This design was run with modified .lib files in place of the original ASAP7 PDK's. Gate delays, capacitances and power were changed (see the excerpt below), so these are not the results of the original ASAP7. The PDK's .lef, .gds and wire RC files are unchanged.

File: config.mk
export PLATFORM = asap7
export DESIGN_NAME = lbist_controller
export DESIGN_NICKNAME = d
export VERILOG_FILES = /design/src/rtl/lbist_controller.sv
export SDC_FILE = /design/constraint.sdc
export NUM_CORES = 1
export LEC_CHECK = 0
export ABC_AREA = 1
export BUFFER_PORTS_ARGS = -buffer_cell BUFx2_ASAP7_75t_R
export CAP_MARGIN = 20
export CORE_UTILIZATION = 51
export CORNER = WC
export DETAILED_ROUTE_END_ITERATION = 8
export PLACE_DENSITY = 0.75
export SYNTH_ARGS = -nofsm -noshare
export SYNTH_HDL_FRONTEND = slang
export SYNTH_SLANG_ARGS = --single-unit
export WC_NLDM_LIB_FILES = /design/modified/asap7sc7p5t_AO_RVT_SS_nldm_211120.lib /design/modified/asap7sc7p5t_INVBUF_RVT_SS_nldm_220122.lib /design/modified/asap7sc7p5t_OA_RVT_SS_nldm_211120.lib /design/modified/asap7sc7p5t_SIMPLE_RVT_SS_nldm_211120.lib /design/modified/asap7sc7p5t_SEQ_RVT_SS_nldm_220123.lib
File: constraint.sdc
# times in ps, capacitances in fF
create_clock -name clk_i -period 560 [get_ports clk_i]
set_clock_uncertainty 10 [all_clocks]
set_input_delay 28 -clock clk_i [delete_from_list [all_inputs] [get_ports clk_i]]
set_output_delay 28 -clock clk_i [all_outputs]
set_load 0.5 [all_outputs]
File: src/rtl/lbist_controller.sv
// Logic BIST controller. It generates LFSR scan patterns, sequences the shift and
// capture cycles, compacts scan-out data into a MISR and compares the result with a golden signature.
module lbist_controller #(
    parameter int                    NUM_CHAINS       = 8,
    parameter int                    CHAIN_LEN        = 16,
    parameter int                    NUM_PATTERNS     = 1024,
    parameter int                    LFSR_WIDTH       = 32,
    parameter logic [LFSR_WIDTH-1:0] LFSR_SEED        = 32'hACE1_0001,
    parameter logic [LFSR_WIDTH-1:0] LFSR_POLY        = 32'h8020_0003,
    parameter int                    MISR_WIDTH       = 32,
    parameter logic [MISR_WIDTH-1:0] MISR_POLY        = 32'h8020_0003,
    parameter logic [MISR_WIDTH-1:0] GOLDEN_SIGNATURE = 32'h0000_0000
) (
    input  logic                  clk_i,
    input  logic                  rst_ni,
    input  logic                  test_mode_i,
    input  logic                  normal_test_i,
    output logic [NUM_CHAINS-1:0] scan_in_o,
    input  logic [NUM_CHAINS-1:0] scan_out_i,
    output logic                  scan_en_o,
    output logic                  busy_o,
    output logic                  test_over_o,
    output logic                  go_nogo_o,
    output logic [MISR_WIDTH-1:0] signature_o
);

    localparam int PW = $clog2(NUM_PATTERNS + 1);
    localparam int SW = (CHAIN_LEN > 1) ? $clog2(CHAIN_LEN) : 1;
    localparam logic [PW-1:0] PAT_LAST = PW'(NUM_PATTERNS);
    localparam logic [SW-1:0] SH_LAST  = SW'(CHAIN_LEN - 1);

    typedef enum logic [2:0] {
        IDLE, SHIFT, CAPTURE, UNLOAD, COMPARE, DONE
    } state_t;

    state_t                  state_q, state_d;
    logic [LFSR_WIDTH-1:0]   lfsr_q, lfsr_d, lfsr_step;
    logic [MISR_WIDTH-1:0]   misr_q, misr_d, misr_step;
    logic [PW-1:0]           pat_q, pat_d;
    logic [SW-1:0]           sh_q, sh_d;
    logic                    pass_q, pass_d;
    logic                    prev_q;
    logic                    start;

    assign start       = normal_test_i & ~prev_q & test_mode_i;
    assign signature_o = misr_q;

    always_ff @(posedge clk_i) begin
        if (!rst_ni) begin
            state_q <= IDLE;
            lfsr_q  <= '0;
            misr_q  <= '0;
            pat_q   <= '0;
            sh_q    <= '0;
            pass_q  <= 1'b0;
            prev_q  <= 1'b0;
        end else begin
            state_q <= state_d;
            lfsr_q  <= lfsr_d;
            misr_q  <= misr_d;
            pat_q   <= pat_d;
            sh_q    <= sh_d;
            pass_q  <= pass_d;
            prev_q  <= normal_test_i;
        end
    end

    always_comb begin
        state_d     = state_q;
        lfsr_d      = lfsr_q;
        misr_d      = misr_q;
        pat_d       = pat_q;
        sh_d        = sh_q;
        pass_d      = pass_q;
        scan_en_o   = 1'b0;
        scan_in_o   = '0;
        busy_o      = 1'b0;
        test_over_o = 1'b0;
        go_nogo_o   = 1'b0;

        lfsr_step = lfsr_q[0] ? ((lfsr_q >> 1) ^ LFSR_POLY) : (lfsr_q >> 1);
        misr_step = (misr_q[0] ? ((misr_q >> 1) ^ MISR_POLY) : (misr_q >> 1))
                    ^ MISR_WIDTH'(scan_out_i);

        case (state_q)
            IDLE: ;
            SHIFT: begin
                scan_en_o = 1'b1;
                scan_in_o = lfsr_q[NUM_CHAINS-1:0];
                busy_o    = 1'b1;
                lfsr_d    = lfsr_step;
                misr_d    = misr_step;
                sh_d      = sh_q + SW'(1);
                if (sh_q == SH_LAST) begin
                    sh_d    = '0;
                    state_d = CAPTURE;
                end
            end
            CAPTURE: begin
                busy_o  = 1'b1;
                pat_d   = pat_q + PW'(1);
                state_d = (pat_d == PAT_LAST) ? UNLOAD : SHIFT;
            end
            UNLOAD: begin
                scan_en_o = 1'b1;
                busy_o    = 1'b1;
                misr_d    = misr_step;
                sh_d      = sh_q + SW'(1);
                if (sh_q == SH_LAST) begin
                    sh_d    = '0;
                    state_d = COMPARE;
                end
            end
            COMPARE: begin
                busy_o  = 1'b1;
                pass_d  = (misr_q == GOLDEN_SIGNATURE);
                state_d = DONE;
            end
            DONE: begin
                test_over_o = 1'b1;
                go_nogo_o   = pass_q;
            end
            default: state_d = IDLE;
        endcase

        // Leaving test mode mid-run wipes everything so the next run starts clean.
        if (busy_o && !test_mode_i) begin
            state_d = IDLE;
            lfsr_d  = '0;
            misr_d  = '0;
            pat_d   = '0;
            sh_d    = '0;
            pass_d  = 1'b0;
        end

        if (start && (state_q == IDLE || state_q == DONE)) begin
            state_d = SHIFT;
            lfsr_d  = LFSR_SEED;
            misr_d  = '0;
            pat_d   = '0;
            sh_d    = '0;
            pass_d  = 1'b0;
        end
    end

endmodule

File: asap7_excerpts/config.mk
# Excerpt of asap7/config.mk
# The design's config.mk overrides what is set with ?=.
export DONT_USE_CELLS          = *x1p*_ASAP7* *xp*_ASAP7*
export DONT_USE_CELLS          += SDF* ICG*
export IO_PLACER_H             ?= M4
export IO_PLACER_V             ?= M5
export MIN_ROUTING_LAYER       ?= M2
export MIN_CLK_ROUTING_LAYER   ?= M4
export MAX_ROUTING_LAYER       ?= M7
File: asap7_excerpts/tech.lef
# Excerpt of asap7/lef/asap7_tech_1x_201209.lef
LAYER M2
  TYPE ROUTING ;
  DIRECTION HORIZONTAL ;
  WIDTH 0.018 ;
  PITCH 0.045 0.036 ;
END M2
LAYER M3
  TYPE ROUTING ;
  DIRECTION VERTICAL ;
  PITCH 0.036 ;
  WIDTH 0.018 ;
END M3
LAYER M4
  TYPE ROUTING ;
  DIRECTION HORIZONTAL ;
  PITCH 0.048 ;
  WIDTH 0.024 ;
END M4
LAYER M5
  TYPE ROUTING ;
  DIRECTION VERTICAL ;
  PITCH 0.048 ;
  WIDTH 0.024 ;
END M5
LAYER M6
  TYPE ROUTING ;
  DIRECTION HORIZONTAL ;
  PITCH 0.064 ;
  WIDTH 0.032 ;
END M6
LAYER M7
  TYPE ROUTING ;
  DIRECTION VERTICAL ;
  PITCH 0.064 ;
  WIDTH 0.032 ;
  TYPE ROUTING ;
  DIRECTION VERTICAL ;
END M7
# Excerpt of asap7/lef/asap7sc7p5t_28_R_1x_220121a.lef
SITE asap7sc7p5t
  CLASS CORE ;
  SIZE 0.054 BY 0.270 ;
END asap7sc7p5t
File: asap7_excerpts/setRC.tcl
# Excerpt of asap7/setRC.tcl
# Resistance in kohm and capacitance in fF, per um of wire. Final timing uses extracted values instead.
set_layer_rc -layer M2 -resistance 4.62311E-02 -capacitance 1.84542E-01
set_layer_rc -layer M3 -resistance 3.63251E-02 -capacitance 1.53955E-01
set_layer_rc -layer M4 -resistance 2.03083E-02 -capacitance 1.89434E-01
set_layer_rc -layer M5 -resistance 1.93005E-02 -capacitance 1.71593E-01
set_layer_rc -layer M6 -resistance 1.18619E-02 -capacitance 1.76146E-01
set_layer_rc -layer M7 -resistance 1.25311E-02 -capacitance 1.47030E-01
set_wire_rc -signal -resistance 3.23151E-02 -capacitance 1.73323E-01
set_wire_rc -clock -resistance 5.13971E-02 -capacitance 1.44549E-01
File: asap7_excerpts/modified/cells.lib
/* modified .lib: these are not the original PDK's values */
/* An excerpt, not the whole library; the values are the modified ones that the flow read. It holds,
   for a selection of cell families, the type with the most total area after synthesis of run 1.
   Some cells of the worst setup path after synthesis of run 1 are included. Some of that path's
   arcs have their delay table, with only the index points near the path's slews and loads. Further
   tables are examples, with their first few index points only. Units and nominal conditions, the
   same in each file, are given once. Everything else is left out. */
/* /design/modified/asap7sc7p5t_AO_RVT_SS_nldm_211120.lib (modified) */
library (asap7sc7p5t_AO_RVT_SS_nldm_211120) {
  delay_model : table_lookup;
  capacitive_load_unit (1,ff);
  leakage_power_unit : "1pW";
  time_unit : "1ps";
  voltage_unit : "1V";
  nom_voltage : 0.63;
  lu_table_template (delay_template_7x7_x1) {
    variable_1 : input_net_transition;
    variable_2 : total_output_net_capacitance;
  }
  cell (AOI21x1_ASAP7_75t_R) {
    area : 0.11664;
    leakage_power () {
      value : 3599.45;
    }
    pin (Y) {
      direction : output;
      function : "(!A1 * !B) + (!A2 * !B)";
      timing () {
        related_pin : "A1";
        timing_sense : negative_unate;
        timing_type : combinational;
        cell_rise (delay_template_7x7_x1) {
          index_1 ("5, 10");
          index_2 ("0.36, 0.72");
          values ( \
            "21.5597, 25.9598", \
            "23.6878, 28.12" \
          );
        }
      }
    }
    pin (A1) {
      direction : input;
      capacitance : 0.864738;
      rise_capacitance : 0.85748;
      fall_capacitance : 0.864738;
    }
    pin (A2) {
      direction : input;
      capacitance : 0.743696;
      rise_capacitance : 0.743696;
      fall_capacitance : 0.741807;
    }
    pin (B) {
      direction : input;
      capacitance : 0.895734;
      rise_capacitance : 0.895734;
      fall_capacitance : 0.893962;
    }
  }
}
/* /design/modified/asap7sc7p5t_INVBUF_RVT_SS_nldm_220122.lib (modified) */
library (asap7sc7p5t_INVBUF_RVT_SS_nldm_211120) {
  lu_table_template (delay_template_7x7_x1) {
    variable_1 : input_net_transition;
    variable_2 : total_output_net_capacitance;
  }
  cell (BUFx2_ASAP7_75t_R) {
    area : 0.0729;
    leakage_power () {
      value : 2545.97;
    }
    pin (Y) {
      direction : output;
      function : "A";
      timing () {
        related_pin : "A";
        timing_sense : positive_unate;
        timing_type : combinational;
        cell_fall (delay_template_7x7_x1) {
          index_1 ("20, 40, 80");
          index_2 ("2.88, 5.76, 11.52");
          values ( \
            "45.1284, 54.6086, 72.011", \
            "53.5746, 63.0172, 80.2391", \
            "67.2612, 77.0671, 94.5641" \
          );
        }
      }
    }
    pin (A) {
      direction : input;
      capacitance : 0.38494;
      rise_capacitance : 0.38494;
      fall_capacitance : 0.384845;
    }
  }
  cell (INVx1_ASAP7_75t_R) {
    area : 0.04374;
    leakage_power () {
      value : 1456.75;
    }
    pin (Y) {
      direction : output;
      function : "!A";
      timing () {
        related_pin : "A";
        timing_sense : negative_unate;
        timing_type : combinational;
        cell_fall (delay_template_7x7_x1) {
          index_1 ("20, 40, 80");
          index_2 ("1.44, 2.88, 5.76, 11.52");
          values ( \
            "18.6443, 26.1994, 41.2768, 71.32", \
            "25.4162, 34.4781, 49.5423, 79.5186", \
            "34.8353, 47.55, 66.2515, 96.5074" \
          );
        }
      }
    }
    pin (A) {
      direction : input;
      capacitance : 0.61928;
      rise_capacitance : 0.61928;
      fall_capacitance : 0.61858;
    }
  }
}
/* /design/modified/asap7sc7p5t_OA_RVT_SS_nldm_211120.lib (modified) */
library (asap7sc7p5t_OA_RVT_SS_nldm_211120) {
  lu_table_template (delay_template_7x7_x1) {
    variable_1 : input_net_transition;
    variable_2 : total_output_net_capacitance;
  }
  cell (OA21x2_ASAP7_75t_R) {
    area : 0.10206;
    leakage_power () {
      value : 5016.32;
    }
    pin (Y) {
      direction : output;
      function : "(A1 * B) + (A2 * B)";
      timing () {
        related_pin : "A2";
        timing_sense : positive_unate;
        timing_type : combinational;
        cell_fall (delay_template_7x7_x1) {
          index_1 ("20, 40, 80, 160");
          index_2 ("1.44, 2.88, 5.76");
          values ( \
            "69.6277, 78.7953, 93.8165", \
            "80.3571, 89.4787, 104.085", \
            "98.315, 107.779, 123.236", \
            "122.019, 132.066, 147.979" \
          );
        }
      }
    }
    pin (A1) {
      direction : input;
      capacitance : 0.548915;
      rise_capacitance : 0.543914;
      fall_capacitance : 0.548915;
    }
    pin (A2) {
      direction : input;
      capacitance : 0.580929;
      rise_capacitance : 0.580929;
      fall_capacitance : 0.580095;
    }
    pin (B) {
      direction : input;
      capacitance : 0.568821;
      rise_capacitance : 0.568821;
      fall_capacitance : 0.562335;
    }
  }
}
/* /design/modified/asap7sc7p5t_SIMPLE_RVT_SS_nldm_211120.lib (modified) */
library (asap7sc7p5t_SIMPLE_RVT_SS_nldm_211120) {
  lu_table_template (delay_template_7x7_x1) {
    variable_1 : input_net_transition;
    variable_2 : total_output_net_capacitance;
  }
  power_lut_template (power_template_7x7_x1) {
    variable_1 : input_transition_time;
    variable_2 : total_output_net_capacitance;
  }
  cell (AND2x2_ASAP7_75t_R) {
    area : 0.08748;
    leakage_power () {
      value : 4291.07;
    }
    pin (Y) {
      direction : output;
      function : "(A * B)";
      timing () {
        related_pin : "A";
        timing_sense : positive_unate;
        timing_type : combinational;
        cell_rise (delay_template_7x7_x1) {
          index_1 ("5, 10, 20");
          index_2 ("1.44, 2.88");
          values ( \
            "52.4135, 62.9229", \
            "55.0547, 65.559", \
            "59.9069, 70.3784" \
          );
        }
      }
    }
    pin (A) {
      direction : input;
      capacitance : 0.353522;
      rise_capacitance : 0.353522;
      fall_capacitance : 0.345352;
    }
    pin (B) {
      direction : input;
      capacitance : 0.387407;
      rise_capacitance : 0.387012;
      fall_capacitance : 0.387407;
    }
  }
  cell (NAND2x1_ASAP7_75t_R) {
    area : 0.08748;
    leakage_power () {
      value : 1550.25;
    }
    pin (Y) {
      direction : output;
      function : "(!A) + (!B)";
      internal_power () {
        related_pin : "B";
        rise_power (power_template_7x7_x1) {
          index_1 ("5, 10");
          index_2 ("0.72, 1.44, 2.88");
          values ( \
            "0.143996, 0.1485, 0.151776", \
            "0.138082, 0.143721, 0.147627" \
          );
        }
      }
    }
    pin (A) {
      direction : input;
      capacitance : 0.82316;
      rise_capacitance : 0.82316;
      fall_capacitance : 0.794254;
    }
    pin (B) {
      direction : input;
      capacitance : 0.822755;
      rise_capacitance : 0.822673;
      fall_capacitance : 0.822755;
    }
  }
  cell (NAND2x2_ASAP7_75t_R) {
    area : 0.1458;
    pin (Y) {
      direction : output;
      function : "(!A) + (!B)";
      timing () {
        related_pin : "B";
        timing_sense : negative_unate;
        timing_type : combinational;
        cell_rise (delay_template_7x7_x1) {
          index_1 ("20, 40, 80");
          index_2 ("5.76, 11.52");
          values ( \
            "36.9101, 58.4044", \
            "45.4075, 66.7804", \
            "60.7732, 84.0362" \
          );
        }
      }
    }
    pin (A) {
      direction : input;
      capacitance : 1.59419;
      rise_capacitance : 1.59419;
      fall_capacitance : 1.53999;
    }
    pin (B) {
      direction : input;
      capacitance : 1.70075;
      rise_capacitance : 1.70075;
      fall_capacitance : 1.69869;
    }
  }
  cell (NOR2x1_ASAP7_75t_R) {
    area : 0.08748;
    leakage_power () {
      value : 1528.36;
    }
    pin (Y) {
      direction : output;
      function : "(!A * !B)";
      timing () {
        related_pin : "A";
        timing_sense : negative_unate;
        timing_type : combinational;
        cell_rise (delay_template_7x7_x1) {
          index_1 ("10, 20, 40, 80");
          index_2 ("0.72, 1.44");
          values ( \
            "20.2498, 26.3398", \
            "23.9229, 30.0583", \
            "28.9844, 36.2811", \
            "34.9131, 44.1718" \
          );
        }
      }
      internal_power () {
        related_pin : "B";
        rise_power (power_template_7x7_x1) {
          index_1 ("5, 10");
          index_2 ("0.72, 1.44, 2.88");
          values ( \
            "0.134297, 0.136252, 0.137325", \
            "0.130696, 0.133041, 0.135002" \
          );
        }
      }
    }
    pin (A) {
      direction : input;
      capacitance : 0.911999;
      rise_capacitance : 0.885699;
      fall_capacitance : 0.911999;
    }
    pin (B) {
      direction : input;
      capacitance : 0.926984;
      rise_capacitance : 0.926984;
      fall_capacitance : 0.925313;
    }
  }
  cell (OR3x1_ASAP7_75t_R) {
    area : 0.08748;
    leakage_power () {
      value : 1766.56;
    }
    pin (Y) {
      direction : output;
      function : "(A) + (B) + (C)";
      timing () {
        related_pin : "A";
        timing_sense : positive_unate;
        timing_type : combinational;
        cell_rise (delay_template_7x7_x1) {
          index_1 ("5, 10, 20");
          index_2 ("0.72, 1.44, 2.88");
          values ( \
            "20.9834, 26.2992, 36.4855", \
            "22.8856, 28.2276, 38.4618", \
            "26.6793, 31.9929, 42.1108" \
          );
        }
      }
    }
    pin (A) {
      direction : input;
      capacitance : 0.571146;
      rise_capacitance : 0.571146;
      fall_capacitance : 0.570377;
    }
    pin (B) {
      direction : input;
      capacitance : 0.531339;
      rise_capacitance : 0.524481;
      fall_capacitance : 0.531339;
    }
    pin (C) {
      direction : input;
      capacitance : 0.531881;
      rise_capacitance : 0.52259;
      fall_capacitance : 0.531881;
    }
  }
  cell (XOR2x2_ASAP7_75t_R) {
    area : 0.16038;
    leakage_power () {
      value : 6517.23;
    }
    pin (Y) {
      direction : output;
      function : "(A * !B) + (!A * B)";
      timing () {
        related_pin : "A";
        timing_sense : positive_unate;
        timing_type : combinational;
        when : "!B";
        cell_rise (delay_template_7x7_x1) {
          index_1 ("5, 10, 20");
          index_2 ("1.44, 2.88");
          values ( \
            "31.4247, 37.2331", \
            "32.8103, 38.6063", \
            "35.1973, 40.9931" \
          );
        }
      }
    }
    pin (A) {
      direction : input;
      capacitance : 0.720167;
      rise_capacitance : 0.665981;
      fall_capacitance : 0.720167;
    }
    pin (B) {
      direction : input;
      capacitance : 0.765983;
      rise_capacitance : 0.765983;
      fall_capacitance : 0.759179;
    }
  }
}
/* /design/modified/asap7sc7p5t_SEQ_RVT_SS_nldm_220123.lib (modified) */
library (asap7sc7p5t_SEQ_RVT_SS_nldm_220123) {
  lu_table_template (delay_template_7x7) {
    variable_1 : input_net_transition;
    variable_2 : total_output_net_capacitance;
  }
  power_lut_template (passive_power_template_7x1) {
    variable_1 : input_transition_time;
  }
  cell (DFFHQNx1_ASAP7_75t_R) {
    area : 0.2916;
    leakage_power () {
      value : 7146.5;
    }
    pin (QN) {
      direction : output;
      function : "IQN";
      timing () {
        related_pin : "CLK";
        timing_sense : non_unate;
        timing_type : rising_edge;
        cell_rise (delay_template_7x7) {
          index_1 ("5, 10");
          index_2 ("1.44, 2.88");
          values ( \
            "117.098, 136.242", \
            "119.855, 139.007" \
          );
        }
      }
    }
    pin (CLK) {
      direction : input;
      capacitance : 0.343911;
      rise_capacitance : 0.343857;
      fall_capacitance : 0.343911;
      internal_power () {
        when : "(!D * !QN)";
        fall_power (passive_power_template_7x1) {
          index_1 ("5, 10");
          values ( \
            "0.333963, 0.332407" \
          );
        }
      }
    }
    pin (D) {
      direction : input;
      capacitance : 0.404039;
      rise_capacitance : 0.404039;
      fall_capacitance : 0.399366;
    }
    ff (IQN,IQNN) {
      clocked_on : "CLK";
      next_state : "!D";
    }
  }
}
Results with the modified .lib:
Use of the excerpt's cells after synthesis of run 1
Instances and area: DFFHQNx1 (count 84, total area 24.494 µm²); NAND2x1 (count 90, total area 7.873 µm²); NOR2x1 (count 71, total area 6.211 µm²); AOI21x1 (count 45, total area 5.249 µm²); INVx1 (count 77, total area 3.368 µm²); BUFx2 (count 37, total area 2.697 µm²); OR3x1 (count 24, total area 2.100 µm²); OA21x2 (count 19, total area 1.939 µm²); XOR2x2 (count 9, total area 1.443 µm²); NAND2x2 (count 3, total area 0.437 µm²); AND2x2 (count 3, total area 0.262 µm²); other types (16) (count 77, total area 10.075 µm²); total (count 539, total area 66.149 µm²).

Worst setup path after synthesis of run 1, arc by arc
Ideal clock, no wire load.

Path kind: reg-to-reg. Clock arrival at the launching flip-flop: 0.0 ps.

Arcs: DFFHQNx1 (arc CLK to QN, transitions rise to rise, slew at the input 0.0 ps, fanout 3, load capacitance 2.05 fF, arc delay 122.4 ps); INVx1 (arc A to Y, transitions rise to fall, slew at the input 72.5 ps, fanout 3, load capacitance 3.04 fF, arc delay 46.1 ps); NAND2x2 (arc B to Y, transitions fall to rise, slew at the input 50.2 ps, fanout 9, load capacitance 7.16 fF, arc delay 54.6 ps); INVx2 (arc A to Y, transitions rise to fall, slew at the input 72.4 ps, fanout 10, load capacitance 6.64 fF, arc delay 47.2 ps); NAND2x2 (arc B to Y, transitions fall to rise, slew at the input 52.0 ps, fanout 9, load capacitance 8.24 fF, arc delay 59.5 ps); INVx2 (arc A to Y, transitions rise to fall, slew at the input 81.1 ps, fanout 9, load capacitance 4.83 fF, arc delay 42.8 ps); BUFx2 (arc A to Y, transitions fall to fall, slew at the input 45.9 ps, fanout 10, load capacitance 5.80 fF, arc delay 65.2 ps); OA21x2 (arc A2 to Y, transitions fall to fall, slew at the input 43.4 ps, fanout 1, load capacitance 0.91 fF, arc delay 78.5 ps); NOR2x1 (arc A to Y, transitions fall to rise, slew at the input 27.8 ps, fanout 1, load capacitance 0.40 fF, arc delay 23.0 ps).

Data arrival time: 539.3 ps. Required time: 504.2 ps. Setup slack: -35.0 ps.

Results with the modified .lib:
==> impl_metrics.env, run 1 <==
export IMPL_synth_warnings=1
export IMPL_clock_path_buffers=2
export IMPL_post_dp_hpwl_microns=760.7
export IMPL_yosysSeqAreaShare_pct=37.03
export IMPL_path_clk_slew_ps=42
export IMPL_fill_cells=632
export IMPL_wl_m4_microns=73
export IMPL_cts_buffers=9
export IMPL_critPathMaxFanout=11
export IMPL_final_cell_mix="90 x NAND2x1, 84 x DFFHQNx1, 74 x INVx1"
export IMPL_wl_m2_microns=467
export IMPL_tritoncts="done"
export IMPL_wl_m3_microns=609
export IMPL_rsz0062_at_grt="yes"
export IMPL_setup_viol=49
export IMPL_grt_max_degree=35
export IMPL_maxClockFrequency_ghz=1.739
export IMPL_worstSetupStartpointType="register"
export IMPL_diodes=0
export IMPL_violations="setup timing"
export IMPL_cpMaxStageDelayCell="DFFHQNx1"
export IMPL_wl_mm=1.191
export IMPL_dpl_worst_slack_ps=-18.28
export IMPL_fp_dieH_microns=13.39
export IMPL_die_w_microns=13.39
export IMPL_initial_core_util_pct=52.69
export IMPL_grt_util_all_layers_pct=8.304
export IMPL_post_drt_wl_per_cell_microns=1.701
export IMPL_ir_drop_uv=1317
export IMPL_grt_pass1_wl_mm=1.933
export IMPL_crit_type="reg2reg"
export IMPL_cp_cell_sequence="INVx1 -> NAND2x2 -> BUFx6f -> NAND3x2 -> OR2x2 -> INVx2 -> OR3x2 -> BUFx12f -> AOI21x1"
export IMPL_cp_data_arrival_time_ps=643
export IMPL_root_buffer="BUFx4"
export IMPL_core_sq_um=125.5
export IMPL_avgSynthCellArea_sq_um=0.1227
export IMPL_insertion_delay_ps=110
export IMPL_timing_rr_start="state_q[0]"
export IMPL_grt_ovfl_total=0
export IMPL_final_net_count=625
export IMPL_drtIter0Drc=106
export IMPL_p_per_area_nw_per_um2=4310
export IMPL_final_cells=700
export IMPL_viasPerCell=6.213
export IMPL_crit_start="state_q[0]"
export IMPL_drv_cap=0
export IMPL_vias=4349
export IMPL_status="finished, violations left"
export IMPL_dieArea_sq_um=179.2
export IMPL_layout_min_cycle_time_ps=575.0
export IMPL_port_buffers=55
export IMPL_max_stage_delay_ps=138
export IMPL_period_share_pct=102.7
export IMPL_min_from="scan_out_i[4]"
export IMPL_relSlewSlack_pct=59.89
export IMPL_postRouteAntennaNets=0
export IMPL_setup_slack_ps=-15.05
export IMPL_first_pass_iters=3
export IMPL_r2r_slack_ps=-15
export IMPL_cts_sinks=84
export IMPL_hold_viol=0
export IMPL_place_gp_congestion=0.5540
export IMPL_synth_fp_nets=551
export IMPL_syn_area_sq_um=66.15
export IMPL_placed_cells=647
export IMPL_first_global_vias=4293
export IMPL_worstMarginPinSlew_ps=128.3
export IMPL_critical_path_required_ps=628
export IMPL_final_common_cell="NAND2x1"
export IMPL_ys_types=27
export IMPL_netlist_instances=539
export IMPL_hold_class="in2reg"
export IMPL_drive_gt1_share_pct=30.42
export IMPL_yosys_register_bits=84
export IMPL_ios=56
export IMPL_endpoint_kind="register"
export IMPL_rows=41
export IMPL_final_max_slew_viol_count=0
export IMPL_power_static_leakage_nw=1810
export IMPL_area_growth_pct=18.34
export IMPL_drc=0
export IMPL_cts_htree_levels=3
export IMPL_top_layer="M5"
[layer usage]
metal  up-vias  GRT usage (%)
M1        1799              -
M2        2342          17.92
M3         166          16.89
M4          42          2.608
M5           0          3.121
M6           0              0
M7           -              0
[path summary, 6_finish.rpt]
path              depth (start not counted)        endpoint
hold reg to reg                           2        pat_q[9]
hold / removal                            5  signature_o[4]
setup / recovery                          9  signature_o[9]
setup reg to reg                          9  signature_o[9]
[synthesized netlist by cell type (all sizes together)]
cell	count	area, sq um
AO21	12	1.050
OR4	5	0.5103
XOR2	9	1.443
NAND3	12	2.056
OA21	19	1.939
OAI21	3	0.3499
NOR3	7	1.123
AND3	1	0.08748
OAI22	6	0.8748
AOI21	45	5.249
DFFHQN	84	24.49
NOR2	71	6.211
OR3	24	2.100
XNOR2	6	0.9623
AND2	3	0.2624
INV	81	3.601
OR2	4	0.3499
BUF	48	4.476
OR5	6	0.6998
NAND2	93	8.311
[logic make-up after synthesis]
logic type                synth area share, %
xor gates and xnor gates                3.637
buffers and inverters                   12.21
AOI/OAI and AO/OA                       14.30
and+or+nand+nor                         32.82
DFF                                     37.03
[critical path, delay by kind of cell (launching register included)]
kind | cells | cell delay [ps]
AO/OA/AOI/OAI | 1 | 36
AND/OR/NAND/NOR | 4 | 191
flip-flops | 1 | 138
buffers and inverters | 4 | 165
[state kept, by name, indices dropped and copies added, names as in the netlist]
name         flops
sh_q             4
state_q          3
prev_q           1
pat_q           11
pass_q           1
lfsr_q          32
signature_o     32
[timing repair]
item / CTS / global route
endpoints found under the setup margin: 56 / 93
gates cloned: 7 / 2
hold buffers: 15 / 1
resized for setup: 30 / 17
endpoints found under the hold margin: 13 / 1
pin swaps: 6 / 6
setup buffers: 10 / 4
[area by class of cell]
class / instances / area [sq um] / share of cell area (%)
Multi-Input combinational cell: 327 / 34.57 / 44.16
Sequential cell: 84 / 24.49 / 31.29
Timing Repair Buffer: 109 / 11.65 / 14.88
Inverter: 81 / 3.689 / 4.712
Tap cell: 82 / 2.391 / 3.055
Clock buffer: 10 / 1.035 / 1.322
Clock inverter: 6 / 0.3937 / 0.5029
Timing Repair inverter: 1 / 0.05832 / 0.07450
[stage by stage]
step | util [%] | instance area (sq um) | total power, mW | hold slack [ps] | TNS [ps]
4_1_cts | 61.25 | 76.89 | 0.3288 | 0.5859 | -87.13
5_1_grt | 62.36 | 78.28 | 0.3509 | 0.4773 | -1482
2_1_floorplan | - | 66.31 | 0.2288 | 16.79 | -581.8
3_5_place_dp | 56.55 | 70.99 | 0.2468 | 58.75 | -373.3
3_3_place_gp | 56.55 | 70.99 | 0.2458 | 59.13 | -121.3
6_report | 62.36 | 78.28 | 0.3374 | 5.094 | -377.9
[report_power, final]
| group | internal, mW | switching [mW] | total (mW) |
|---|---|---|---|
| combinational | 0.0637 | 0.0891 | 0.154 |
| clock | 0.0226 | 0.0408 | 0.0635 |
| sequential | 0.113 | 0.00594 | 0.120 |
| total | 0.200 | 0.136 | 0.337 |
No activity file was read; power rests on OpenSTA's default activity.
==> inputs of run 2 (changes only) <==
Settings changed: CORE_ASPECT_RATIO from default to 0.8, RECOVER_POWER from default to 25.
Results with the modified .lib:
==> impl_metrics.env, run 2 (synthesis results as in run 1) <==
export IMPL_ir_drop_uv=1382
export IMPL_maxClockFrequency_ghz=1.728
export IMPL_area_growth_pct=19.71
export IMPL_final_common_cell="NAND2x1"
export IMPL_grt_max_degree=39
export IMPL_vias=4434
export IMPL_worstSetupStartpointType="register"
export IMPL_cp_cell_sequence="INVx1 -> NAND2x2 -> BUFx6f -> NAND3x1 -> OR2x2 -> INVx2 -> OR3x2 -> BUFx6f -> INVx1 -> NAND2x1 -> INVx1"
export IMPL_postRouteAntennaNets=0
export IMPL_crit_type="reg2reg"
export IMPL_dpl_worst_slack_ps=-35.61
export IMPL_dieArea_sq_um=179.5
export IMPL_rows=37
export IMPL_tritoncts="done"
export IMPL_crit_family="simple AND/OR/NAND/NOR gates"
export IMPL_worstMarginPinSlew_ps=142.9
export IMPL_critical_path_required_ps=634
export IMPL_hold_viol=0
export IMPL_cts_sinks=84
export IMPL_ios=56
export IMPL_drtIter0Drc=115
export IMPL_post_dp_hpwl_microns=780.5
export IMPL_final_net_count=638
export IMPL_insertion_delay_ps=110
export IMPL_r2r_slack_ps=-19
export IMPL_max_stage_delay_ps=140
export IMPL_power_uw=336.7
export IMPL_first_pass_iters=4
export IMPL_relSlewSlack_pct=55.33
export IMPL_critPathMaxFanout=8
export IMPL_fin_tns_setup_ps=-417.3
export IMPL_viasPerCell=6.298
export IMPL_cts_buffers=9
export IMPL_setup_slack_ps=-18.72
export IMPL_port_buffers=55
export IMPL_fp_dieH_microns=12.19
export IMPL_power_static_leakage_nw=1864
export IMPL_final_max_slew_viol_count=0
export IMPL_grt_ovfl_total=0
export IMPL_crit_buf_inv=6
export IMPL_layout_min_cycle_time_ps=578.7
export IMPL_rsz0062_at_grt="yes"
export IMPL_status="finished, violations left"
export IMPL_grt_util_all_layers_pct=8.389
export IMPL_endpoint_kind="register"
export IMPL_violations="setup timing"
export IMPL_first_global_vias=4254
export IMPL_initial_core_util_pct=52.18
export IMPL_p_per_area_nw_per_um2=4252
export IMPL_cpMaxStageDelayCell="DFFHQNx1"
export IMPL_diodes=0
export IMPL_clock_path_buffers=2
export IMPL_grt_pass1_wl_mm=1.945
export IMPL_root_buffer="BUFx4"
export IMPL_wl_mm=1.184
export IMPL_setup_viol=49
export IMPL_path_clk_slew_ps=41
export IMPL_drv_cap=0
export IMPL_drive_gt1_share_pct=32.06
export IMPL_period_share_pct=103.3
export IMPL_final_cell_mix="90 x NAND2x1, 84 x DFFHQNx1, 75 x INVx1"
export IMPL_drc=0
export IMPL_post_drt_wl_per_cell_microns=1.682
export IMPL_die_w_microns=14.73
export IMPL_crit_top_cell="INVx1"
export IMPL_hold_class="in2reg"
export IMPL_place_gp_congestion=0.5376
export IMPL_cp_data_arrival_time_ps=653
export IMPL_placed_cells=645
export IMPL_cts_htree_levels=3
export IMPL_core_sq_um=126.8
export IMPL_final_cells=704
-- run 2: report_power, final --
| part | internal [mW] | total (mW) | switching, mW |
|---|---|---|---|
| logic | 0.0629 | 0.154 | 0.0902 |
| registers | 0.113 | 0.120 | 0.00621 |
| clock network | 0.0222 | 0.0622 | 0.0400 |
-- run 2: worst register-to-register path: stages (launching register included) --
cell and delay [ps]:
DFFHQNx1 140, INVx1 48, NAND2x2 30, BUFx6f 39, NAND3x1 28, OR2x2 50, INVx2 20, OR3x2 79
BUFx6f 56, INVx1 21, NAND2x1 17, INVx1 14
-- run 2: per-layer routing --
metal  vias to the layer above  track usage (%)  wire [microns]
M7                           -                0               0
M6                           0                0               0
M5                           0            2.635              38
M4                          47            3.461              83
M3                         175            15.91             576
M2                        2386            19.22             486
M1                        1826                -               -
-- run 2: through the flow --
step	util, %	area [sq um]	hold WS (ps)
after global routing	62.46	79.18	3.035
after global placement	56.50	71.63	59.99
final	62.46	79.18	6.945
after floorplan	-	66.31	16.79
after detailed placement	56.50	71.63	61.31
after CTS	61.32	77.74	1.891
-- run 2: timing repair --
item / in CTS / in global routing
resized for setup: 34 / 12
pin swaps: 4 / 3
hold buffers: 18 / 1
setup endpoints to repair: 83 / 91
gates cloned: 6 / 2
endpoints found under the hold margin: 17 / 1
setup buffers: 11 / 6
-- run 2: cell type report --
type | instances | area [sq um]
clock buffer | 11 | 1.064
clock inverter | 4 | 0.2916
fill | 610 | 47.59
inverter | 81 | 3.689
multi-input combinational | 327 | 34.60
sequential | 84 | 24.49
tap | 74 | 2.158
timing repair buffer | 122 | 12.83
timing repair inverter | 1 | 0.05832
-- run 2: final timing paths --
check,from,end,cells after the start
max,state_q[0],pass_q,11
min,rst_ni,state_q[0],5
max reg2reg,state_q[0],pass_q,11
min reg2reg,pat_q[7],pat_q[7],2
==> inputs of run 3 (changes only) <==
Settings changed: SETUP_SLACK_MARGIN from default to 15.0.
Results with the modified .lib:
==> impl_metrics.env, run 3 (synthesis results as in run 1) <==
export IMPL_status="finished, violations left"
export IMPL_violations="setup timing"
export IMPL_crit_type="reg2reg"
export IMPL_grt_busiest_layer="M2"
export IMPL_tritoncts="done"
export IMPL_root_buffer="BUFx4"
export IMPL_vias=4377
export IMPL_r2r_slack_ps=-22
export IMPL_hold_path_endpoint="state_q[0]"
export IMPL_die_w_microns=14.73
export IMPL_insertion_delay_ps=109
export IMPL_fill_cells=570
export IMPL_wl_m4_microns=90
export IMPL_min_from="rst_ni"
export IMPL_post_dp_hpwl_microns=774.9
export IMPL_grt_util_all_layers_pct=8.252
export IMPL_cts_buffers=9
export IMPL_core_sq_um=126.8
export IMPL_wl_mm=1.208
export IMPL_rsz0062_at_grt="yes"
export IMPL_place_gp_congestion=0.5239
export IMPL_p_per_area_nw_per_um2=4290
export IMPL_period_share_pct=103.9
export IMPL_cts_sinks=84
export IMPL_worstMarginPinSlew_ps=177.6
export IMPL_holdPathStages=5
export IMPL_setup_viol=69
export IMPL_first_pass_iters=3
export IMPL_drc=0
export IMPL_worstSetupStartpointType="register"
export IMPL_power_static_leakage_nw=1914
export IMPL_path_clk_slew_ps=39
export IMPL_final_common_cell="NAND2x1"
export IMPL_r2r_end="signature_o[9]"
export IMPL_rows=37
export IMPL_final_core_util_pct=64.15
export IMPL_first_global_vias=4187
export IMPL_final_max_slew_viol_count=0
export IMPL_wl_m2_microns=496
export IMPL_layout_min_cycle_time_ps=581.8
export IMPL_hold_viol=0
export IMPL_postRouteAntennaNets=0
export IMPL_hold_class="in2reg"
export IMPL_use_m4_pct=3.171
export IMPL_grtUsagem2_pct=18.51
export IMPL_setup_slack_ps=-21.78
export IMPL_use_m3_pct=16.20
export IMPL_maxClockFrequency_ghz=1.719
export IMPL_ios=56
export IMPL_relSlewSlack_pct=44.50
export IMPL_critical_path_required_ps=623
export IMPL_grt_pass1_wl_mm=1.915
export IMPL_cp_data_arrival_time_ps=644
export IMPL_final_cell_mix="85 x NAND2x1, 84 x DFFHQNx1, 75 x INVx1"
export IMPL_initial_core_util_pct=52.18
export IMPL_fin_tns_setup_ps=-657.3
export IMPL_drive_gt1_share_pct=36.57
export IMPL_area_growth_pct=22.95
export IMPL_grt_ovfl_total=0
export IMPL_final_net_count=626
export IMPL_wl_m3_microns=584
export IMPL_diodes=0
export IMPL_drv_cap=0
export IMPL_viasPerCell=6.325
export IMPL_endpoint_kind="register"
export IMPL_post_drt_wl_per_cell_microns=1.746
export IMPL_rr_worst_depth=10
export IMPL_critPathMaxFanout=5
export IMPL_port_buffers=55
export IMPL_ir_drop_uv=1534
export IMPL_timing_rr_start="state_q[0]"
export IMPL_fp_dieH_microns=12.19
export IMPL_grt_max_degree=33
export IMPL_drtIter0Drc=52
export IMPL_dieArea_sq_um=179.5
export IMPL_cts_htree_levels=3
export IMPL_clock_path_buffers=2
[run 3: cell types whose count changed in the layout (fill, tap and decap cells not counted), moves of 9 or more]
cell     delta
BUFx12f     +9
BUFx2       -9
BUFx6f     -17
NOR2x1     -30
NOR2x2     +30
[run 3: power by group]
| group | total [mW] | switching (mW) | internal [mW] |
|---|---|---|---|
| Combinational | 0.169 | 0.0993 | 0.0678 |
| Sequential | 0.120 | 0.00623 | 0.113 |
| Clock | 0.0602 | 0.0392 | 0.0210 |
[run 3: worst max path at each step]
| stage | to | cells past startpoint | startpoint | slack [ps] |
|---|---|---|---|---|
| floorplan | lfsr_q[1] | 8 | state_q[0] | -15 |
| global placement | signature_o[12] | 9 | state_q[2] | -12 |
| detailed placement | signature_o[10] | 9 | state_q[2] | -20 |
| CTS | scan_in_o[3] | 7 | state_q[0] | -13 |
| global route | scan_in_o[3] | 7 | state_q[0] | -43 |
| finish | signature_o[9] | 10 | state_q[0] | -22 |
[run 3: timing repair]
item                                    4_1_cts  5_1_grt
gates resized for setup                      58       36
hold buffers                                 12        0
setup buffers                                 8        7
pin swaps                                     6       29
endpoints found under the setup margin       81       92
hold endpoints to repair                      9        0
cloned                                        9        2
[run 3: per-stage QoR]
stage	setup slack (ps)	hold WS, ps	std cells	power [mW]	area, sq um
2_1_floorplan	-15.01	16.79	539	0.2289	66.32
3_3_place_gp	-11.52	58.77	642	0.2502	71.19
3_5_place_dp	-20.13	58.58	642	0.2514	71.19
4_1_cts	-13.03	0.8651	686	0.3352	78.40
5_1_grt	-42.51	2.406	692	0.3623	81.33
6_report	-21.78	7.063	692	0.3489	81.33
[run 3: critical path, cell delays in order, from the launching register on]
cell      delay [ps]
DFFHQNx1         141
INVx1             42
NAND2x2           46
BUFx6f            46
NAND3x2           19
NAND2x2           25
INVx1             20
OR3x2             66
BUFx6f            49
BUFx16f           44
AOI21x1           32
[run 3: layout make-up]
| cell class | instances | area [sq um] | area share [%] |
|---|---|---|---|
| Clock buffer | 10 | 0.9914 | 1.219 |
| Clock inverter | 5 | 0.3062 | 0.3765 |
| Inverter | 81 | 3.718 | 4.572 |
| Multi-Input combinational cell | 326 | 36.68 | 45.11 |
| Sequential cell | 84 | 24.49 | 30.12 |
| Tap cell | 74 | 2.158 | 2.653 |
| Timing Repair Buffer | 111 | 12.92 | 15.88 |
| Timing Repair inverter | 1 | 0.05832 | 0.07171 |
[run 3: per-layer routing]
layer | vias up | part of all wire (%)
M1 | 1798 | -
M2 | 2361 | 41
M7 | - | 0
M6 | 0 | 0
M3 | 175 | 48
M4 | 43 | 7.5
M5 | 0 | 3.0
